**src/rtl/spi_target_sim.sv**
```systemverilog
// SPI target that oversamples sclk/pico/cs on the system clock, receives MSB-first bytes and answers on poci.
// Define SPI_TARGET_SIM_LOOPBACK_EN to echo the last received byte whenever no transmit byte is held.

module spi_target_sim #(
    parameter bit         CPOL      = 1'b0,
    parameter bit         CPHA      = 1'b0,
    parameter logic [7:0] IDLE_BYTE = 8'hFF
) (
    input  logic       clock,
    input  logic       reset,
    input  logic       sclk,
    input  logic       pico,
    input  logic       cs,
    output logic       poci,
    input  logic [7:0] tx_data,
    input  logic       tx_valid,
    output logic       tx_ready,
    output logic [7:0] rx_data,
    output logic       rx_valid,
    output logic       busy
);

    typedef enum logic {
        IDLE,
        ACTIVE
    } state_t;

    state_t     state;

    logic [2:0] sclk_sync;
    logic [2:0] pico_sync;
    logic [2:0] cs_sync;
    logic       lead_q;
    logic       trail_q;
    logic       cs_fall_q;
    logic       cs_rise_q;

    logic [2:0] bit_cnt;
    logic [7:0] rx_shift;
    logic [7:0] tx_shift;
    logic [7:0] hold;
    logic       full;
    logic       first_shift;

    logic       pico_s;
    logic       sample_edge;
    logic       shift_edge;
    logic       accept;
    logic       frame_load;
    logic [7:0] rx_next;
    logic [7:0] fill_byte;
    logic [7:0] load_byte;

    // Stages [0],[1] synchronise the pins; stage [2] is the previous value used for edge detection.
    // Edges are registered, so the core acts one cycle after they are detected.
    always_ff @(posedge clock or posedge reset) begin
        if (reset) begin
            sclk_sync <= {3{CPOL}};
            pico_sync <= 3'b000;
            cs_sync   <= 3'b111;
            lead_q    <= 1'b0;
            trail_q   <= 1'b0;
            cs_fall_q <= 1'b0;
            cs_rise_q <= 1'b0;
        end else begin
            sclk_sync <= {sclk_sync[1:0], sclk};
            pico_sync <= {pico_sync[1:0], pico};
            cs_sync   <= {cs_sync[1:0], cs};
            lead_q    <= (sclk_sync[1] != sclk_sync[2]) && (sclk_sync[1] != CPOL);
            trail_q   <= (sclk_sync[1] != sclk_sync[2]) && (sclk_sync[1] == CPOL);
            cs_fall_q <= ~cs_sync[1] & cs_sync[2];
            cs_rise_q <= cs_sync[1] & ~cs_sync[2];
        end
    end

    assign pico_s      = pico_sync[2];
    assign sample_edge = CPHA ? trail_q : lead_q;
    assign shift_edge  = CPHA ? lead_q : trail_q;
    assign rx_next     = {rx_shift[6:0], pico_s};
    assign accept      = tx_valid & ~full;
    assign frame_load  = (state == IDLE) ? cs_fall_q
                                         : (~cs_rise_q & sample_edge & (bit_cnt == 3'd7));

`ifdef SPI_TARGET_SIM_LOOPBACK_EN
    // At a byte boundary the just-completed byte is echoed, not the stale rx_data.
    assign fill_byte = (state == IDLE) ? rx_data : rx_next;
`else
    assign fill_byte = IDLE_BYTE;
`endif

    assign load_byte = full ? hold : fill_byte;
    assign tx_ready  = ~full;
    assign busy      = (state == ACTIVE);

    // A load in the same cycle as an accept sees the holding register empty, so the
    // accepted byte survives for the following frame.
    always_ff @(posedge clock or posedge reset) begin
        if (reset) begin
            state       <= IDLE;
            bit_cnt     <= 3'd0;
            rx_shift    <= 8'h00;
            tx_shift    <= 8'h00;
            hold        <= 8'h00;
            full        <= 1'b0;
            first_shift <= 1'b0;
            poci        <= 1'b0;
            rx_data     <= 8'h00;
            rx_valid    <= 1'b0;
        end else begin
            rx_valid <= 1'b0;

            if (accept) begin
                hold <= tx_data;
                full <= 1'b1;
            end else if (frame_load) begin
                full <= 1'b0;
            end

            if (frame_load) begin
                tx_shift    <= load_byte;
                first_shift <= 1'b1;
                if (!CPHA) begin
                    poci <= load_byte[7];
                end
            end

            case (state)
                IDLE: begin
                    if (cs_fall_q) begin
                        state   <= ACTIVE;
                        bit_cnt <= 3'd0;
                    end
                end
                ACTIVE: begin
                    if (cs_rise_q) begin
                        state       <= IDLE;
                        bit_cnt     <= 3'd0;
                        poci        <= 1'b0;
                        first_shift <= 1'b0;
                    end else if (sample_edge) begin
                        rx_shift <= rx_next;
                        bit_cnt  <= bit_cnt + 3'd1;
                        if (bit_cnt == 3'd7) begin
                            rx_data  <= rx_next;
                            rx_valid <= 1'b1;
                        end
                    end else if (shift_edge) begin
                        if (CPHA && first_shift) begin
                            poci        <= tx_shift[7];
                            first_shift <= 1'b0;
                        end else if (CPHA || (bit_cnt != 3'd0)) begin
                            poci     <= tx_shift[6];
                            tx_shift <= {tx_shift[6:0], 1'b0};
                        end
                    end
                end
                default: state <= IDLE;
            endcase
        end
    end

endmodule

```
**config.mk**
```make
export PLATFORM = ihp-sg13g2
export DESIGN_NAME = spi_target_sim
export DESIGN_NICKNAME = d
export VERILOG_FILES = /design/src/rtl/spi_target_sim.sv
export SDC_FILE = /design/constraint.sdc
export NUM_CORES = 1
export LEC_CHECK = 0
export BUFFER_PORTS_ARGS = -buffer_cell sg13g2_buf_2
export CAP_MARGIN = 20
export CORE_ASPECT_RATIO = 0.9
export CORE_MARGIN = 18
export CORE_UTILIZATION = 50
export CTS_CLUSTER_DIAMETER = 150
export DETAILED_ROUTE_END_ITERATION = 12
export GPL_ROUTABILITY_DRIVEN = 0
export PLACE_DENSITY = 0.75
export SLEW_MARGIN = 20
export SYNTH_ARGS = -nofsm -noshare
export SYNTH_HDL_FRONTEND = slang
export SYNTH_SLANG_ARGS = --single-unit
```
**constraint.sdc**
```tcl
create_clock -name clock -period 1.5 [get_ports clock]
set_input_delay 0.375 -clock clock [delete_from_list [all_inputs] [get_ports clock]]
set_output_delay 0.375 -clock clock [all_outputs]
set_load 0.02 [all_outputs]
```
Yosys cells after proc, flatten, opt, wreduce, memory -nomap -nowiden
Index checks and enable logic that the tools add are counted.

Add/sub/neg operators: 1. Multiply operators: 0. Div/mod/pow operators: 0. Order comparisons: 0. Equal/unequal tests: 4. Shift operators: 0. Mux-type cells: 27. Bitwise operators: 11. Reductions and logical operators: 7.

Operators by type and width (count): 2-to-1 mux 8 bit (7); 2-to-1 mux 1 bit (15); 2-to-1 mux 3 bit (3); NOT 1 bit (6); case mux 3 bit (2 select lines) (1); bitwise AND 1 bit (5); AND reduction 4 bit (1); adder 3 x 1 -> 3 bit, second input constant (1); == test 3 bit, second input constant (1); inequality test 3 x 1 -> 1 bit, second input constant (1); AND reduction 3 bit (1); nonzero test 3 bit (1); logical AND 1 bit (2); inequality test 2 bit, second input constant (1); case mux 1 bit (2 select lines) (1); AND reduction 2 bit (1); nonzero test 2 bit (1); inequality test 1 bit (1).

Register bits after elaboration: 51. Bits in latches: 0. RAM bits: 0. Memory bits (read-only): 0. Input port bits: 14. Logic and storage cells: 66. Memories kept: 0.

Logic depth before layout (Yosys ltp)
Depth in word-level cells: 10. Depth in mapped cells: 6. Gate-level depth less buffers: 4.

Worst setup path before layout
Ideal clock, no wire load.

Path type: register to register. Start: reg state, in the netlist busy. End: reg poci. Arrival time: 829 ps. Data required time: 1373 ps. Path slack: 543 ps. Stages on the path, launching flop included: 6. Buffers on the path: 1. Period minus slack after synthesis: 957 ps. Path through: dfrbpq_1 -> nand3b_1 -> o21ai_1 -> buf_4 -> mux2_1 -> o21ai_1.

Cells in the longest elaborated chain, start to end: 7.

RTL lines: start, declared (RTL line 28) `state_t state;`; start signal, assigned (RTL line 99) `state <= IDLE;`; start signal, assigned (RTL line 130) `state <= ACTIVE;`; start signal, assigned (RTL line 136) `state <= IDLE;`; 2-to-1 mux 1 bit (RTL line 81) `assign frame_load = (state == IDLE) ? cs_fall_q`; 2-to-1 mux 1 bit (RTL line 119) `if (frame_load) begin`; 2-to-1 mux 1 bit (RTL line 151) `end else if (CPHA || (bit_cnt != 3'd0)) begin`; 2-to-1 mux 1 bit (RTL line 147) `end else if (shift_edge) begin`; 2-to-1 mux 1 bit (RTL line 140) `end else if (sample_edge) begin`; 2-to-1 mux 1 bit (RTL line 135) `if (cs_rise_q) begin`; 2-to-1 mux 1 bit (*) (RTL line 127) `case (state)`; end signal, assigned (RTL line 123) `poci <= load_byte[7];`; end signal, assigned (RTL line 149) `poci <= tx_shift[7];`; end signal, assigned (RTL line 152) `poci <= tx_shift[6];`; end, declared (RTL line 14) `output logic poci,`.

Mark *: on every way between the ends. The rest lies on a longest branch, timed or not. A chain may end at the register's enable or synchronous reset.

Worst setup path in the final report
Start: reg lead_q. End: reg tx_shift[1].

Cells in the longest elaborated chain, start to end: 9.

RTL lines: start, declared (RTL line 33) `logic lead_q;`; start signal, assigned (RTL line 69) `lead_q <= (sclk_sync[1] != sclk_sync[2]) && (sclk_sync[1] != CPOL);`; bitwise AND 1 bit (2 in series) (RTL line 82) `: (~cs_rise_q & sample_edge & (bit_cnt == 3'd7));`; 2-to-1 mux 1 bit (RTL line 81); 2-to-1 mux 8 bit (RTL line 119); 2-to-1 mux 8 bit (RTL line 151); 2-to-1 mux 8 bit (RTL line 147); 2-to-1 mux 8 bit (RTL line 140); 2-to-1 mux 8 bit (RTL line 135); 2-to-1 mux 8 bit (*) (RTL line 127); end signal, assigned (RTL line 120) `tx_shift <= load_byte;`; end signal, assigned (RTL line 153) `tx_shift <= {tx_shift[6:0], 1'b0};`; end, declared (RTL line 40) `logic [7:0] tx_shift;`.

Marks and branches as above.

==> results.toml <==
[die]
io_pins = 26
n_tap_cell = 0
rows = 20
die_area_um2 = 14600
fp.dieW_um = 125
core_region_area_um2 = 6710
chipHeight_um = 116
initial_core_util_pct = 53.3

[global_routing]
grt_start_max_net_pins = 9
grt_usage_pct = 4.83
antenna_found_initial = 0
grt_first_pass_wirelength_um = 7630
grt-ovfl-total = 0
grt_pass1_vias = 1308

[setup_path]
cp.arrival_ns = 1.38
worst_path_max_delay_cell = "o21ai_1"
crit_required_ns = 1.59
critPathMaxStageDelay_ns = 0.34
critPathKind = "reg2reg"
reg2reg_slack_ns = 0.21
crit_fanout = 8
worst_setup_path_start_kind = "flip-flop"
end_kind = "flip-flop"
path_cells = "nand3_1, o21ai_1, buf_1, nor3_1, a221oi_1"

[timing]
max_freq_mhz = 774
finalCriticalPeriod_ns = 1.29
slew-limit-headroom_pct = 86.2
report.final.slew_viol_count = 0
hold_violations = 0
drv_fanout = 0
tightestPinTransition_ns = 0.345
fin_crit_sh_pct = 86.1
fin_hold_ws_ns = 0.200
setup_viol = 0
finalSetupTns_ns = 0
worst_clock_skew_ns = 0.00373
rsz0062_at_grt = "false"

[final_layout]
drive_gt1_share_pct = 19.1
areaGrowthSynthToFinish_pct = 12.5
diodes = 0
nNetsFinal = 209

[power_and_ir_drop]
max-vdd-ir-drop_mv = 6.10
swShare_pct = 18.1
combinationalPowerShare_pct = 13.4
power.density_nw_per_um2 = 818
seqPwrFrac_pct = 71.2
p_switching_w = 0.000596
internal_power_w = 0.00270
clockPowerShare_pct = 15.4
leakage_nw = 190

[clocking]
cts_tree = "done"
postCtsSetupBuffers = 0
clk_latency_ns = 0.23
clk_path_buf_depth = 2
path_clk_slew_ns = 0.05
cts-root-buf = "buf_4"
hold_buffers = 0
cts_buffers = 9
cts_resized = 0
htree_levels = 3
cts_sinks = 50

[routing]
drtIter0Drc = 60
viasPerCell = 5.98
metal4_length_um = 190
drc_errors = 0
dr_wl_metal3_um = 2140
wl_metal2_um = 2400
avgRoutedWirePerCell_um = 23.7
drt_wl_total_um = 4720
ant_nets = 0
dr.pass1.iters = 4
via_count = 1190

[synth]
yosys_warnings = 1
synth-main-ff-cell = "dfrbpq_1"
yosysSeqAreaShare_pct = 68.4
yosysUniqueCellTypes = 22
synth_cells = 150
ys_seq_elements = 50
synth_area_um2 = 3580
syn-num-nets = 164
syn_avg_cell_area_um2 = 23.9

[status]
status = "finished, final reports clean"

[flow_run]
cap_violations = 0

[min_path]
hold_path_class = "reg2reg"

[placement]
io_buffers = 25
hpwl_um = 3590
cell type report:
type	count	area, um2
Clock buffer	9	131
Clock inverter	6	32.7
Fill cell	346	2690
Inverter	13	70.8
Multi-Input combinational cell	82	996
Sequential cell	50	2450
Timing Repair Buffer	39	347
stage by stage:
step / setup slack [ns] / cell area (um2) / util [%] / total power (W) / instances
final: 0.208 / 4030 / 60.0 / 0.00329 / 199
after global routing: 0.0609 / 4030 / 60.0 / 0.00345 / 199
after CTS: 0.217 / 4030 / 60.0 / 0.00333 / 199
after detailed placement: 0.226 / 3860 / 57.5 / 0.00282 / 184
after global placement: 0.311 / 3860 / 57.5 / 0.00279 / 184
after floorplan: 0.0426 / 3580 / - / 0.00267 / 150
cells in the final DEF (no fill, tap or decap), drive strengths merged:
cell    instances
a21oi           1
a221oi          7
and2            1
buf            48
dfrbpq         50
inv            19
mux2           25
nand2           6
nand2b          3
nand3           1
nand3b          2
nor2           14
nor2b           5
nor3            8
o21ai           6
or2             2
xnor2           1
critical path: cells and delay by family, from the launching register on:
kind	cells	cell delay, ns
AO/OA/AOI/OAI	2	0.42
flip-flops	1	0.24
AND/OR/NAND/NOR	2	0.26
buffers and inverters	1	0.23
path summary, 6_finish.rpt:
| kind | startpoint | end | depth (start not counted) |
|---|---|---|---|
| setup / recovery | lead_q | tx_shift[1] | 5 |
| hold / removal | cs_sync[0] | cs_sync[1] | 0 |
| setup reg to reg | lead_q | tx_shift[1] | 5 |
| hold reg to reg | cs_sync[0] | cs_sync[1] | 0 |
| max in group asynchronous | reset | full | 4 |
| min in group asynchronous | reset | rx_data[3] | 2 |
power by group through the flow:
stage / sequential, W / combinational (W) / clock [W]
2_1_floorplan: 0.00234 / 0.000332 / 0
4_1_cts: 0.00235 / 0.000447 / 0.000528
6_report: 0.00235 / 0.000441 / 0.000506
3_5_place_dp: 0.00237 / 0.000448 / 0
5_1_grt: 0.00238 / 0.000498 / 0.000569
3_3_place_gp: 0.00236 / 0.000428 / 0
synth_stat cells (all sizes together) (2+ instances only):
| library cell | instances | area, um2 |
|---|---|---|
| buf | 5 | 63.5 |
| nor2b | 5 | 45.4 |
| inv | 13 | 70.8 |
| nor2 | 14 | 102 |
| nand2b | 3 | 27.2 |
| nand2 | 6 | 47.2 |
| nor3 | 8 | 79.8 |
| a221oi | 7 | 102 |
| or2 | 2 | 18.1 |
| mux2 | 25 | 454 |
| o21ai | 6 | 54.4 |
| nand3b | 2 | 25.4 |
| dfrbpq | 50 | 2450 |
sequential cells by signal, indices dropped and copies added, names as in the netlist, 3 cells and up:
name / cells
sclk_sync: 3
rx_data: 8
tx_shift: 7
hold: 8
pico_sync: 3
cs_sync: 3
bit_cnt: 3
rx_shift: 7
metal layers:
layer   global-route usage (%)  part of all wire [%]
Metal2                    11.9                    51
Metal3                    7.52                    45
Metal4                   0.445                   4.0
Metal5                       0                     0
kinds of logic (layout without fill, tap and decap cells):
logic type,after synthesis,count (layout),synth area share (%)
compound gates,14,14,4.61
mux,25,25,12.7
xor+xnor,1,1,0.405
flops,50,50,68.4
simple gates,42,42,10.1
buf+inv,18,67,3.75
No activity file was read; power rests on OpenSTA's default activity.
